<file path="config.mk">
export PLATFORM = asap7
export DESIGN_NAME = temporal_lt_array_flat
export DESIGN_NICKNAME = d
export VERILOG_FILES = /design/src/rtl/temporal_lt_array_pkg.sv /design/src/rtl/temporal_lt_array_if.sv /design/src/rtl/temporal_lt_array_lt_channel.sv /design/src/rtl/temporal_lt_array.sv /design/src/flat_wrapper.sv
export SDC_FILE = /design/constraint.sdc
export NUM_CORES = 1
export LEC_CHECK = 0
export ABC_AREA = 1
export BUFFER_PORTS_ARGS = -buffer_cell BUFx2_ASAP7_75t_R
export CAP_MARGIN = 25
export CORE_UTILIZATION = 33
export CORNER = WC
export DETAILED_ROUTE_END_ITERATION = 10
export GPL_ROUTABILITY_DRIVEN = 0
export SLEW_MARGIN = 40
export SYNTH_ARGS = -nofsm -noshare
export SYNTH_HDL_FRONTEND = slang
export SYNTH_SLANG_ARGS = --single-unit
</file>
<file path="constraint.sdc">
# times in ps, capacitances in fF
create_clock -name aclk -period 670 [get_ports aclk]
set_clock_uncertainty 10 [all_clocks]
set_input_delay 0 -clock aclk [delete_from_list [all_inputs] [get_ports aclk]]
set_output_delay 0 -clock aclk [all_outputs]
set_load 10 [all_outputs]
</file>
<file path="src/rtl/temporal_lt_array_pkg.sv">
// Shared types and constants for the race-logic less-than array.
package temporal_pkg;

    typedef enum logic [2:0] {
        IDLE,
        ARMED,
        FIRE,
        BLOCKED,
        DONE
    } lt_state_e;

    localparam int GAMMA_CYCLE_WIDTH_DEF = 16;
    localparam int PULSE_WIDTH_DEF       = 8;

    // Counter width able to hold 0..n-1, never narrower than one bit.
    function automatic int tw_of(input int n);
        return (n <= 2) ? 1 : $clog2(n);
    endfunction

endpackage

</file>
<file path="src/rtl/temporal_lt_array_if.sv">
// Spike bus between column stages, the less-than array and downstream inhibit.
interface temporal_lt_array_if #(
    parameter int N_CH = 8,
    parameter int TW   = 4
);
    logic                      gamma_start;
    logic [N_CH-1:0]           a;
    logic [N_CH-1:0]           b;
    logic [N_CH-1:0]           q;
    logic [N_CH-1:0][TW-1:0]   a_time;
    logic [N_CH-1:0]           lt_flags;
    logic                      gamma_done;

    modport master (
        output gamma_start, a, b,
        input  q, a_time, lt_flags, gamma_done
    );

    modport slave (
        input  gamma_start, a, b,
        output q, a_time, lt_flags, gamma_done
    );
endinterface

</file>
<file path="src/rtl/temporal_lt_array_lt_channel.sv">
// One a-vs-b race channel: edge detect, arbitration FSM and output pulse timer.
module lt_channel
    import temporal_pkg::*;
#(
    parameter int TW          = 4,
    parameter int PULSE_WIDTH = PULSE_WIDTH_DEF,
    parameter int TIE_PASS    = 0
) (
    input  logic          aclk,
    input  logic          grst,
    input  logic          gamma_start,
    input  logic          window_open,
    input  logic          window_close,
    input  logic [TW-1:0] gcnt,
    input  logic          a,
    input  logic          b,
    output logic          q,
    output logic          win,
    output logic          fired,
    output logic [TW-1:0] a_time
);
    localparam int PCW = tw_of(PULSE_WIDTH);

    lt_state_e      state_q, state_d;
    logic [PCW-1:0] pcnt_q, pcnt_d;
    logic [TW-1:0]  a_time_q, a_time_d;
    logic           fired_q, fired_d;
    logic           prev_a, prev_b;
    logic           a_rise, b_rise;

    assign a_rise = a & ~prev_a;
    assign b_rise = b & ~prev_b;

    always_ff @(posedge aclk or posedge grst) begin
        if (grst) begin
            state_q  <= IDLE;
            pcnt_q   <= '0;
            a_time_q <= '0;
            fired_q  <= 1'b0;
            prev_a   <= 1'b0;
            prev_b   <= 1'b0;
        end else begin
            state_q  <= state_d;
            pcnt_q   <= pcnt_d;
            a_time_q <= a_time_d;
            fired_q  <= fired_d;
            prev_a   <= a;
            prev_b   <= b;
        end
    end

    // gamma_start overrides every state, including edges seen in the same cycle.
    always_comb begin
        state_d  = state_q;
        pcnt_d   = pcnt_q;
        a_time_d = a_time_q;
        fired_d  = fired_q;
        win      = 1'b0;
        if (gamma_start) begin
            state_d  = ARMED;
            pcnt_d   = '0;
            a_time_d = '0;
            fired_d  = 1'b0;
        end else begin
            case (state_q)
                ARMED: begin
                    if (window_open && a_rise && (!b_rise || (TIE_PASS != 0))) begin
                        state_d  = FIRE;
                        win      = 1'b1;
                        fired_d  = 1'b1;
                        a_time_d = gcnt;
                        pcnt_d   = PCW'(PULSE_WIDTH - 1);
                    end else if (window_open && b_rise) begin
                        state_d = BLOCKED;
                    end else if (window_close) begin
                        state_d = DONE;
                    end
                end
                FIRE: begin
                    if (pcnt_q == '0) state_d = DONE;
                    else              pcnt_d  = pcnt_q - 1'b1;
                end
                BLOCKED: begin
                    if (window_close) state_d = DONE;
                end
                default: state_d = state_q;
            endcase
        end
    end

    assign q      = (state_q == FIRE);
    assign fired  = fired_q;
    assign a_time = a_time_q;

endmodule

</file>
<file path="src/rtl/temporal_lt_array.sv">
// Multi-channel race-logic less-than: shared gamma window, result capture, done strobe.
module temporal_lt_array
    import temporal_pkg::*;
#(
    parameter int N_CH              = 8,
    parameter int GAMMA_CYCLE_WIDTH = GAMMA_CYCLE_WIDTH_DEF,
    parameter int PULSE_WIDTH       = PULSE_WIDTH_DEF,
    parameter int TIE_PASS          = 0
) (
    input  logic                aclk,
    input  logic                grst,
    temporal_lt_array_if.slave  bus
);
    localparam int TW = tw_of(GAMMA_CYCLE_WIDTH);

    logic [TW-1:0]           gcnt;
    logic                    window_open;
    logic                    window_close;
    logic                    gamma_done_q;
    logic [N_CH-1:0]         lt_flags_q;
    logic [N_CH-1:0][TW-1:0] a_time_q;
    logic [N_CH-1:0]         q_w, win_w, fired_w;
    logic [N_CH-1:0][TW-1:0] time_w;

    // A restart in the last open cycle aborts the window, so it never closes normally.
    assign window_close = window_open && (gcnt == TW'(GAMMA_CYCLE_WIDTH - 1)) && !bus.gamma_start;

    always_ff @(posedge aclk or posedge grst) begin
        if (grst) begin
            gcnt        <= '0;
            window_open <= 1'b0;
        end else if (bus.gamma_start) begin
            gcnt        <= '0;
            window_open <= 1'b1;
        end else if (window_close) begin
            window_open <= 1'b0;
        end else if (window_open) begin
            gcnt <= gcnt + 1'b1;
        end
    end

    // Capture includes a channel winning in the very last open cycle.
    always_ff @(posedge aclk or posedge grst) begin
        if (grst) begin
            gamma_done_q <= 1'b0;
            lt_flags_q   <= '0;
            a_time_q     <= '0;
        end else begin
            gamma_done_q <= window_close;
            if (window_close) begin
                for (int i = 0; i < N_CH; i++) begin
                    lt_flags_q[i] <= fired_w[i] | win_w[i];
                    a_time_q[i]   <= win_w[i] ? gcnt : time_w[i];
                end
            end
        end
    end

    for (genvar i = 0; i < N_CH; i++) begin : g_ch
        lt_channel #(
            .TW          (TW),
            .PULSE_WIDTH (PULSE_WIDTH),
            .TIE_PASS    (TIE_PASS)
        ) u_ch (
            .aclk         (aclk),
            .grst         (grst),
            .gamma_start  (bus.gamma_start),
            .window_open  (window_open),
            .window_close (window_close),
            .gcnt         (gcnt),
            .a            (bus.a[i]),
            .b            (bus.b[i]),
            .q            (q_w[i]),
            .win          (win_w[i]),
            .fired        (fired_w[i]),
            .a_time       (time_w[i])
        );
    end

    assign bus.q          = q_w;
    assign bus.lt_flags   = lt_flags_q;
    assign bus.a_time     = a_time_q;
    assign bus.gamma_done = gamma_done_q;

endmodule

</file>
<file path="src/flat_wrapper.sv">
// flat-port wrapper written by rule: the top's interface ports become plain ports
module temporal_lt_array_flat import temporal_pkg::*;
#(
    parameter int N_CH              = 8,
    parameter int GAMMA_CYCLE_WIDTH = GAMMA_CYCLE_WIDTH_DEF,
    parameter int PULSE_WIDTH       = PULSE_WIDTH_DEF,
    parameter int TIE_PASS          = 0
)
  (aclk, grst, bus_gamma_start, bus_a, bus_b, bus_q, bus_a_time, bus_lt_flags, bus_gamma_done);
  temporal_lt_array_if #(.N_CH(N_CH), .TW((4))) bus_i ();
  input  logic aclk;
  input  logic grst;
  input wire logic [$bits(bus_i.gamma_start)-1:0] bus_gamma_start;
  input wire logic [$bits(bus_i.a)-1:0] bus_a;
  input wire logic [$bits(bus_i.b)-1:0] bus_b;
  output wire logic [$bits(bus_i.q)-1:0] bus_q;
  output wire logic [$bits(bus_i.a_time)-1:0] bus_a_time;
  output wire logic [$bits(bus_i.lt_flags)-1:0] bus_lt_flags;
  output wire logic [$bits(bus_i.gamma_done)-1:0] bus_gamma_done;
  assign bus_i.gamma_start = bus_gamma_start;
  assign bus_i.a = bus_a;
  assign bus_i.b = bus_b;
  assign bus_q = bus_i.q;
  assign bus_a_time = bus_i.a_time;
  assign bus_lt_flags = bus_i.lt_flags;
  assign bus_gamma_done = bus_i.gamma_done;
  temporal_lt_array #(.N_CH(N_CH), .GAMMA_CYCLE_WIDTH(GAMMA_CYCLE_WIDTH), .PULSE_WIDTH(PULSE_WIDTH), .TIE_PASS(TIE_PASS)) u_core (.aclk(aclk), .grst(grst), .bus(bus_i));
endmodule
</file>
* Word-level counts from Yosys, hierarchy flattened
Index checks and enable logic that the tools add are counted. W data, S select, Z words.
Word-level totals: flip-flop bits (word level) 150, input port bits 19, output and inout bits 49
Cells by class: add/subtract/negate cells 9, eq/ne operators 50, muxes and demuxes 165, bitwise gates (word level) 40, reductions and logical operators 102
Operators by type and width (count):
- $mux W3 | 64
- $mux W4 | 35
- $pmux W3 S3 | 8
- $mux W1 | 50
- $eq A3 B2 Y1 const B | 16
- $ne A3 B3 Y1 const B | 16
- $pmux W3 S2 | 8
- $reduce_bool A2 Y1 | 18
- $reduce_and A2 Y1 | 17
- $reduce_bool A4 Y1 | 8
- $logic_and A1 B1 Y1 | 26
- $eq A3 B1 Y1 const B | 8
- $logic_not A3 Y1 | 8
- $ne A3 B2 Y1 const B | 8
- $reduce_and A3 Y1 | 8
- $reduce_bool A3 Y1 | 8
- $sub A3 B1 Y3 const B | 8
- $and A1 B1 Y1 | 16
- $not A1 Y1 | 16
- $logic_not A1 Y1 | 9
- $or A1 B1 Y1 | 8
- $add A4 B1 Y4 const B | 1
- $eq A4 B4 Y1 const B | 1
- $ne A2 B2 Y1 const B | 1

* Logic depth before layout (Yosys ltp)
Gate-level depths: netlist of the first run.
word-level depth 8, gate-level depth with buffers 9, depth with buffers taken out 8

* By module
From an unflattened synthesis of the first run, not the netlist that was laid out.
Unflattened totals: cell total of the unflattened synthesis 1017, area, all modules 141.484 um^2
Modules (own cells, without submodules):
- lt_channel | instances 8, cells an instance 91, area each 12.699 um^2, seq. area each 4.928 um^2
- temporal_lt_array | instances 1, cells an instance 289, area each 39.891 um^2, seq. area each 17.438 um^2

* Least setup slack after synthesis of the first run
Ideal clock, no wire load.
path type reg-to-reg, start point reg u_core.window_open, end point reg u_core.g_ch[3].u_ch.pcnt_q[2], setup time 36.2 ps, arrival time 380.7 ps, required time 623.8 ps, slack 243.1 ps, cell stages (with the launch flop) 9, path buffers 0, clock period less this slack 426.9 ps, cells stage by stage DFFASRHQNx1 INVx3 AND3x1 NAND2x1 OAI21x1 INVx3 NAND2x2 NAND2x1 NAND2x1
Between the ends: cells in the longest elaborated chain, start to end 4
RTL lines:
- start, declared | line temporal_lt_array.sv:17 | logic window_open;
- start signal, assigned | line temporal_lt_array.sv:31 | window_open <= 1'b0;
- start signal, assigned | line temporal_lt_array.sv:34 | window_open <= 1'b1;
- start signal, assigned | line temporal_lt_array.sv:36 | window_open <= 1'b0;
- $logic_and A1 B1 Y1 (2 in series) | line temporal_lt_array_lt_channel.sv:67 | if (window_open && a_rise && (!b_rise || (TIE_PASS != 0))) begin
- $ne A3 B3 Y1 (no line)
- $reduce_and A3 Y1 (no line)
- end signal, assigned | line temporal_lt_array_lt_channel.sv:44 | pcnt_q <= pcnt_d;
- end, declared | line temporal_lt_array_lt_channel.sv:25 | logic [PCW-1:0] pcnt_q, pcnt_d;
Every way passes these cells. A chain may end at the register's enable or synchronous reset.

* Worst setup path after layout of the first run
start point reg u_core.gcnt[3], end point reg u_core.a_time_q, in the netlist u_core.bus.a_time[22]
Between the ends: cells in the longest elaborated chain, start to end 3
RTL lines:
- start, declared | line temporal_lt_array.sv:16 | logic [TW-1:0] gcnt;
- start signal, assigned | line temporal_lt_array.sv:38 | gcnt <= gcnt + 1'b1;
- $eq A4 B4 Y1 | line temporal_lt_array.sv:26 | assign window_close = window_open && (gcnt == TW'(GAMMA_CYCLE_WIDTH - 1)) && !bus.gamma_start;
- $logic_and A1 B1 Y1 (2 in series) | line temporal_lt_array.sv:26
- end signal, assigned by index | line temporal_lt_array.sv:53 | a_time_q[i] <= win_w[i] ? gcnt : time_w[i];
- end, declared | line temporal_lt_array.sv:21 | logic [N_CH-1:0][TW-1:0] a_time_q;
Every way passes these cells.

==> run metrics, run 1 <==
Critical Path Fanout Max=19; Synth area leaders=DFFASRHQNx1 (45%), NAND2x1 (7.4%), OAI21x1 (7.3%), NOR2x1 (6.3%), AOI21x1 (5.8%); critical path data required time=751 ps; outcome=finished clean; RSZ-0062 raised after global routing=no; # setup viols final=0; proportion of layout cells with a drive suffix above 1=25.24%; cell accounting for the most synthesized area=DFFASRHQNx1; GRT Util Overall=6.790%; M4 Resource Use GR=1.825%; YS warnings=1; DP Worst Slack=134.3 ps; Hold WS=2.291 ps; Period minus WS final=537.7 ps; Slowest cell on crit path=DFFASRHQNx1; clock buffer depth=2; CTS H-Tree Depth=4; CTS resizes=0; Root Buffer=BUFx4; VDD IR max=1.423 mV; clk slew on worst S/H paths=26 ps; post-synthesis cell type count=31; min setup slack post-route=132.3 ps; FFs w/ async S/R, synth=100.0%; Area Growth Syn to Fin=22.19%; hpwl dp=1807 µm; CTS buffer count=17; CP top delay family=simple AND/OR/NAND/NOR gates; number of port buffers=67; Pins Over Slew Limit=0; antenna violation net count after detailed routing=0; Iter 0 DRT Violations=134; CTS tree=built; clock latency at the later pin of the worst-skew pair=127 ps; Starting Density=33.72%; DRT Wirelength=2469 µm; first-pass GRT wire length=4031 µm; Fin. Hold Viols=0; Synth Instances=893; vias in the first global route=8041; # IOs=68; WS Path Type=reg -> reg; M3 GRT Util=13.51%; CP Buf/Inv Count=2; mean number of vias per cell=6.261; max_cap viols=0; predominant post-synthesis flop cell=DFFASRHQNx1; Max Fclk=1860 MHz; Nets=1235; Top Usage Layer GRT=M2; Die Area=462.8 µm²; clock sink count=150; via count=8577; Slew headroom=44.66%; #FFs+latches synth=150; Mean Syn Cell Area=0.1407 µm²; CP endpoint kind=flip-flop; Rows=71; Finished Cell Area=153.5 µm²; sequential share of the synthesized area=45.25%; Yosys top cell area share=45.25%; final setup TNS=0 ps; core area=372.7 µm²; placed instance area=140.2 µm²; Pwr Total=626.7 µW; Worst EP arrival=619 ps; Startpoint Class=flip-flop; LEAKAGE=1526 nW; Die Wd=21.51 µm; TritonRoute pass-1 iters=4; Remaining Overflow, GRT=0; Layout fillers=1903; M2 usage=16.34%; Cell Area, Synth=125.7 µm²; Worst-Margin Slew=177.1 ps; power density over the cells=4082 nW/µm²; Hold Path Class=in -> async; DIE HEIGHT=21.51 µm; fin crit share=80.26%; ANT cells=0; largest net degree at the start of global routing=73; drc violations=0; Crit path top cell by count=NAND2x2; worst-path cell chain=NOR2x2 -> NAND2x2 -> INVx2 -> NAND2x2 -> BUFx3 -> NOR2x1 -> AOI21x1; Slowest Stage Delay on Critical Path=121 ps; detailed-route wire length per cell=1.802 µm
## metrics by stage
stage	util, %	cells
floorplan	-	1042
global placement	37.29	1225
detailed placement	37.63	1232
CTS	41.04	1368
global route	41.20	1370
finish	41.20	1370
## per-layer routing
layer | part of all wire (%) | up-vias | wire [µm]
M3 | 48 | 352 | 1197
M6 | 0 | 0 | 0
M1 | - | 3353 | -
M7 | 0 | - | 0
M2 | 43 | 4821 | 1053
M4 | 7.0 | 51 | 173
M5 | 1.8 | 0 | 45
## final timing paths
| check | startpoint | endpoint | slack (ps) | cells past startpoint |
|---|---|---|---|---|
| min reg2reg | u_core.g_ch[6].u_ch.a_time[1] | u_core.g_ch[6].u_ch.a_time[1] | 71 | 1 |
| min in group aclk | bus_gamma_start | u_core.g_ch[4].u_ch.fired | 11 | 5 |
| max | u_core.gcnt[3] | u_core.bus.a_time[22] | 132 | 7 |
| max reg2reg | u_core.gcnt[3] | u_core.bus.a_time[22] | 132 | 7 |
| min | grst | u_core.bus.gamma_done | 2 | 6 |
| max in group asynchronous | grst | u_core.g_ch[7].u_ch.state_q[2] | 358 | 10 |
## worst register-to-register path, stage by stage, from the launching register on
cell         delay [ps]
DFFASRHQNx1         121
NOR2x2               58
NAND2x2              41
INVx2                22
NAND2x2              83
BUFx3                95
NOR2x1               54
AOI21x1              22
## final cells by class
class                           count  area, µm²  area share [%]
Multi-Input combinational cell    559      58.70           38.23
Sequential cell                   150      56.86           37.04
Timing Repair Buffer              193      15.62           10.17
Inverter                          145      6.605           4.302
Tie cell                          150      6.561           4.274
Clock buffer                       22      4.257           2.773
Tap cell                          142      4.141           2.697
Clock inverter                      9     0.7873          0.5128
## report_power, final
part           switching (mW)  total (mW)  internal (mW)  leakage, nW
sequential             0.0261       0.211          0.184          328
combinational           0.139       0.224         0.0840         1100
clock                  0.0833       0.192          0.108          100
total                   0.249       0.627          0.377         1530
## state kept, by name, indices dropped and copies added (netlist names)
signal	flops
u_core.g_ch.u_ch.fired	8
u_core.bus.lt_flags	8
u_core.g_ch.u_ch.a_time	32
u_core.g_ch.u_ch.state_q	24
u_core.g_ch.u_ch.prev_b	8
u_core.bus.gamma_done	1
u_core.bus.a_time	32
u_core.g_ch.u_ch.pcnt_q	24
u_core.gcnt	4
u_core.window_open	1
u_core.g_ch.u_ch.prev_a	8
## synthesized netlist by cell type, types with 17 or more instances
| master | n |
|---|---|
| DFFASRHQNx1 | 150 |
| INVx1 | 138 |
| NAND2x1 | 106 |
| NOR2x1 | 90 |
| OAI21x1 | 79 |
| AOI21x1 | 63 |
| AO21x1 | 45 |
| AND2x2 | 29 |
| AND3x1 | 27 |
| OA21x2 | 27 |
| BUFx2 | 24 |
| NAND3x1 | 23 |
| AOI22x1 | 17 |
## cells by family after synthesis
group | Yosys count | share of synthesized area [%]
compound gates | 248 | 22.50
other cells | 1 | 0.03481
flops | 150 | 45.25
xor+xnor | 9 | 1.149
buf+inv | 183 | 7.995
simple gates | 302 | 23.07
## repair_timing
item,in CTS,in global routing
setup buffers,0,0
hold buffers,105,0
endpoints found under the hold margin,168,0
## cells in the final DEF, fill, tap and decap left out, types with 20 or more instances in the layout
| cell | n |
|---|---|
| BUFx2 | 178 |
| DFFASRHQNx1 | 150 |
| TIEHIx1 | 150 |
| INVx1 | 136 |
| NAND2x1 | 106 |
| NOR2x1 | 90 |
| OAI21x1 | 79 |
| AOI21x1 | 63 |
| AO21x1 | 45 |
| AND2x2 | 29 |
| OA21x2 | 27 |
| AND3x1 | 27 |
| NAND3x1 | 23 |
| BUFx10 | 20 |
Note: power is estimated with default switching activity, not from simulation.
==> inputs of run 2 (changes only) <==
==> constraint.sdc (replaced) <==
# times in ps, capacitances in fF
create_clock -name aclk -period 490 [get_ports aclk]
set_clock_uncertainty 10 [all_clocks]
set_input_delay 0 -clock aclk [delete_from_list [all_inputs] [get_ports aclk]]
set_output_delay 0 -clock aclk [all_outputs]
set_load 10 [all_outputs]
==> run metrics, run 2 (same netlist as run 1, synthesis figures left out) <==
fin crit share=93.52%; Storage cell area=56.86 µm²; Startpoint Class=flip-flop; Pins Over Slew Limit=0; switch share=40.37%; VDD IR max=1.954 mV; fin util=41.15%; DIE HEIGHT=21.51 µm; WS Path Type=reg -> out; critical path data required time=480 ps; internal cell power=508.2 µW; RSZ-0062 raised after global routing=no; largest net degree at the start of global routing=64; most common cell after layout, fill and taps aside=BUFx2; Die Area=462.8 µm²; Gate power share=36.1%; Period minus WS final=458.2 ps; number of port buffers=67; detailed-route wire length per cell=1.806 µm; via count=8725; final setup TNS=0 ps; Slew headroom=44.95%; CTS H-Tree Depth=4; Switch Pwr=345.1 µW; CTS tree=built; Remaining Overflow, GRT=0; Hold Path Class=in -> reg; CP endpoint kind=primary output; vias in the first global route=8044; Max Fclk=2182 MHz; drc violations=0; Worst-Margin Slew=176.2 ps; proportion of layout cells with a drive suffix above 1=25.67%; core area=372.7 µm²; Pwr Total=854.8 µW; clock sink count=150; Cells after DPL=1238; hpwl dp=1783 µm; Rows=71; max_cap viols=0; Die Wd=21.51 µm; outcome=finished clean; Worst EP arrival=448 ps; Iter 0 DRT Violations=147; most frequent cells in the layout=BUFx2 (189), DFFASRHQNx1 (150), TIEHIx1 (150), INVx1 (136), NAND2x1 (106); ANT cells=0; # IOs=68; Multi-input gate area=58.70 µm²; TritonRoute pass-1 iters=4; Critical Path Fanout Max=5; Finished Layout Cells=1377; antenna violation net count after detailed routing=0; DRT Wirelength=2487 µm; clock buffer depth=2; # setup viols final=0; CTS buffer count=17; clk slew on worst S/H paths=25 ps; first-pass GRT wire length=4061 µm; LEAKAGE=1501 nW; Nets=1241; Fin. Hold Viols=0; Area Growth Syn to Fin=22.06%; power density over the cells=5573 nW/µm²; Root Buffer=BUFx4; Layout fillers=1861; GRT Util Overall=6.843%; clock share of power=30.4%; sequential share of power=33.5%; mean number of vias per cell=6.336; clock latency at the later pin of the worst-skew pair=127 ps; Starting Density=33.72%
-- run 2: changes by cell type in the layout (fill, tap and decap cells not counted), sizes merged --
cell	before	now
CKINVDC	0	2
BUF	215	219
INV	154	155
-- run 2: area by class of cell --
type                    count  share of cell area, %
repair buffers            199                  9.820
clock inverters            12                 0.9982
clock buffers              20                  2.557
flip-flops and latches    150                  37.08
well taps                 142                  2.700
tie cells                 150                  4.278
inverters                 145                  4.297
multi-input cells         559                  38.27
-- run 2: metal layers --
metal  global-route usage (%)  wire length (µm)  vias to the layer above  share of wire [%]
M7                          0                 0                        -                  0
M6                          0                 0                        0                  0
M5                      2.093                63                        0                2.5
M4                      1.445               132                       52                5.3
M3                      13.32              1215                      294                 49
M2                      16.67              1076                     5013                 43
M1                          -                 -                     3366                  -
-- run 2: power groups by stage --
stage                     clock, mW  sequential (mW)  combinational (mW)
final                         0.260            0.287               0.308
after detailed placement          0            0.292               0.295
after global placement            0            0.292               0.294
after floorplan                   0            0.288               0.265
after global routing          0.276            0.290               0.325
after CTS                     0.265            0.287               0.308
-- run 2: path summary, 6_finish.rpt --
kind,from,to,slack [ps],cells past startpoint
max,u_core.g_ch[3].u_ch.state_q[2],bus_q[3],32,5
min,bus_gamma_start,u_core.g_ch[0].u_ch.pcnt_q[2],20,6
max reg2reg,u_core.window_open,u_core.g_ch[1].u_ch.pcnt_q[1],35,7
min reg2reg,u_core.g_ch[6].u_ch.a_time[1],u_core.g_ch[6].u_ch.a_time[1],71,1
max in group asynchronous,grst,u_core.g_ch[7].u_ch.state_q[0],370,7
min in group asynchronous,grst,u_core.bus.lt_flags[6],28,7
-- run 2: stage by stage --
stage	setup WS (ps)	hold WS [ps]	area, µm²
2_1_floorplan	63.11	-28.86	132.2
3_3_place_gp	44.55	-1.392	140.0
3_5_place_dp	41.24	-1.155	140.0
4_1_cts	12.97	15.20	153.2
5_1_grt	3.495	11.90	153.4
6_report	31.76	19.89	153.4
-- run 2: worst max-delay path, cell delays in order (launching register included) --
cell and delay [ps]:
DFFASRHQNx1 112, INVx1 41, NOR2x1 46, NAND2x1 47, INVx1 19, BUFx2 56
-- run 2: repair_timing --
| action | 4_1_cts | 5_1_grt |
|---|---|---|
| hold endpoints to repair | 250 | 0 |
| endpoints found under the setup margin | 0 | 1 |
| setup buffers | 0 | 2 |
| hold buffers | 105 | 0 |
==> inputs of run 3 (changes only) <==
--- a/config.mk
+++ b/config.mk
@@ -15,4 +15,6 @@
 export SLEW_MARGIN = 40
 export SYNTH_ARGS = -nofsm -noshare
 export SYNTH_HDL_FRONTEND = slang
+export SYNTH_HIERARCHICAL = 1
+export SYNTH_MINIMUM_KEEP_SIZE = 0
 export SYNTH_SLANG_ARGS = --single-unit
==> run metrics, run 3 <==
outcome=finished clean; final setup TNS=0 ps; CP Buf/Inv Count=2; vias in the first global route=8889; main combinational cell family by area after synthesis=simple AND/OR/NAND/NOR gates; Fin. Hold Viols=0; CTS resizes=0; min setup slack post-route=30.29 ps; Post-CTS Setup Bufs=0; Rows=76; clock sink count=150; DRT Wirelength=2666 µm; XOR/XNOR Fraction of Synth Area=0.9068%; DP Worst Slack=34.50 ps; Crit path top cell by count=NOR2x1; FFs w/ async S/R, synth=100.0%; area share of and/or/nand/nor cells after synthesis=26.46%; Nets=1362; Slowest Stage Delay on Critical Path=117 ps; clock latency at the later pin of the worst-skew pair=126 ps; CTS buffer count=17; Slowest cell on crit path=DFFASRHQNx1; critical path data required time=568 ps; Cell Area, Synth=141.5 µm²; post-synthesis cell type count=26; adder-cell share of the synthesized area=0%; DIE HEIGHT=22.71 µm; first-pass GRT wire length=4350 µm; predominant post-synthesis flop cell=DFFASRHQNx1; CTS tree=built; most common cell after layout, fill and taps aside=BUFx2; RSZ-0062 raised after global routing=no; fin crit share=93.82%; VDD IR max=2.012 mV; # setup viols final=0; worst-path cell chain=INVx5 -> BUFx3 -> NAND3x1 -> NOR2x1 -> NAND2x2 -> NOR2x2 -> NOR2x1 -> AO21x1 -> OAI21x1; Startpoint Class=flip-flop; most frequent cells in the layout=BUFx2 (184), DFFASRHQNx1 (150), TIEHIx1 (150), NAND2x1 (149), OAI21x1 (121); Synth area leaders=DFFASRHQNx1 (40%), OAI21x1 (10%), NAND2x1 (9.2%), AOI21x1 (6.2%), NOR2x1 (5.8%); YS warnings=41; Die Area=515.6 µm²; Worst-Margin Slew=179.6 ps; largest net degree at the start of global routing=42; Remaining Overflow, GRT=0; TritonRoute pass-1 iters=4; via count=9369; Pwr Total=720.6 µW; Worst EP arrival=538 ps; Root Buffer=BUFx4; GRT Util Overall=6.525%; Pins Over Slew Limit=0; CP endpoint kind=flip-flop; power density over the cells=4309 nW/µm²; proportion of layout cells with a drive suffix above 1=30.60%; core area=423.3 µm²; #FFs+latches synth=150; LEAKAGE=1724 nW; cell accounting for the most synthesized area=DFFASRHQNx1; antenna violation net count after detailed routing=0; most common library cells after synthesis=DFFASRHQNx1 (150), NAND2x1 (149), INVx1 (127); Max Fclk=2175 MHz; WS Path Type=reg -> reg; Mean Syn Cell Area=0.1391 µm²; CTS H-Tree Depth=4; Hold Path Class=in -> reg; clk slew on worst S/H paths=26 ps; number of port buffers=67; max_cap viols=0; Synth Instances=1017; sequential share of the synthesized area=40.19%; Period minus WS final=459.7 ps; Slew headroom=43.88%; Layout fillers=2126; Critical Path Fanout Max=10; clock buffer depth=2; ANT cells=0; count leader, synth=DFFASRHQNx1; Starting Density=33.43%; # IOs=68; Iter 0 DRT Violations=177; Yosys top cell area share=40.19%; CP top delay family=simple AND/OR/NAND/NOR gates; detailed-route wire length per cell=1.768 µm; mean number of vias per cell=6.213; drc violations=0; Area Growth Syn to Fin=18.20%; hpwl dp=1922 µm; Die Wd=22.71 µm; compound-cell area share of the yosys netlist=21.97%
run 3: changes by cell type after synthesis, sizes merged, moves of 19 or more:
cell | previous run | this run
OAI21 | 79 | 121
INV | 145 | 178
AND3 | 27 | 8
NAND2 | 111 | 182
NOR2 | 93 | 126
OA21 | 27 | 8
run 3: power breakdown:
part	leakage (nW)	switching (mW)	internal [mW]
combinational	1320	0.140	0.0807
sequential	311	0.0261	0.215
clock	96.1	0.116	0.141
run 3: cell type report:
| class | instances | area (µm²) | share of cell area, % |
|---|---|---|---|
| multi-input combinational | 647 | 69.81 | 41.74 |
| sequential | 150 | 56.86 | 34.00 |
| timing repair buffer | 199 | 14.97 | 8.954 |
| inverter | 178 | 9.667 | 5.780 |
| tie | 150 | 6.561 | 3.923 |
| tap | 152 | 4.432 | 2.650 |
| clock buffer | 22 | 4.068 | 2.432 |
| clock inverter | 10 | 0.8602 | 0.5144 |
run 3: routing by layer:
layer  track usage, %  wire length, µm
M2              16.00             1148
M6                  0                0
M3              13.08             1312
M4              1.579              172
M5              1.159               33
M7                  0                0
run 3: per-stage QoR:
stage	instance area [µm²]	hold slack, ps	std cells	utilization (%)
5_1_grt	167.2	0.1072	1508	39.51
2_1_floorplan	147.7	-28.86	1158	-
3_5_place_dp	154.4	3.088	1369	36.47
3_3_place_gp	154.2	2.849	1367	36.42
6_report	167.2	2.592	1508	39.51
4_1_cts	166.9	0.2336	1505	39.43
run 3: path summary, 6_finish.rpt:
| check | startpoint | to | slack [ps] | cells past startpoint |
|---|---|---|---|---|
| min | bus_b[0] | u_core/g_ch[0].u_ch/prev_b | 3 | 6 |
| min reg2reg | u_core/g_ch[5].u_ch/fired | u_core/g_ch[5].u_ch/fired | 74 | 1 |
| max reg2reg | u_core/window_open | u_core/bus.a_time[13] | 30 | 9 |
| max | u_core/window_open | u_core/bus.a_time[13] | 30 | 9 |
| max in group asynchronous | grst | u_core/bus.a_time[30] | 272 | 6 |
| min in group asynchronous | grst | u_core/g_ch[0].u_ch/a_time[0] | 3 | 5 |
run 3: cell families after synthesis:
kind of cell | after synthesis
other cells | 9
compound gates | 270
buf+inv | 211
simple gates | 369
flops | 150
xor+xnor | 8
run 3: repair_timing:
item	CTS	global route
hold buffers	104	1
hold endpoints to repair	235	1
setup endpoints to repair	0	0
run 3: worst min-delay path: cells and delay by family:
kind                   cells  cell delay (ps)
buffers and inverters      6              160
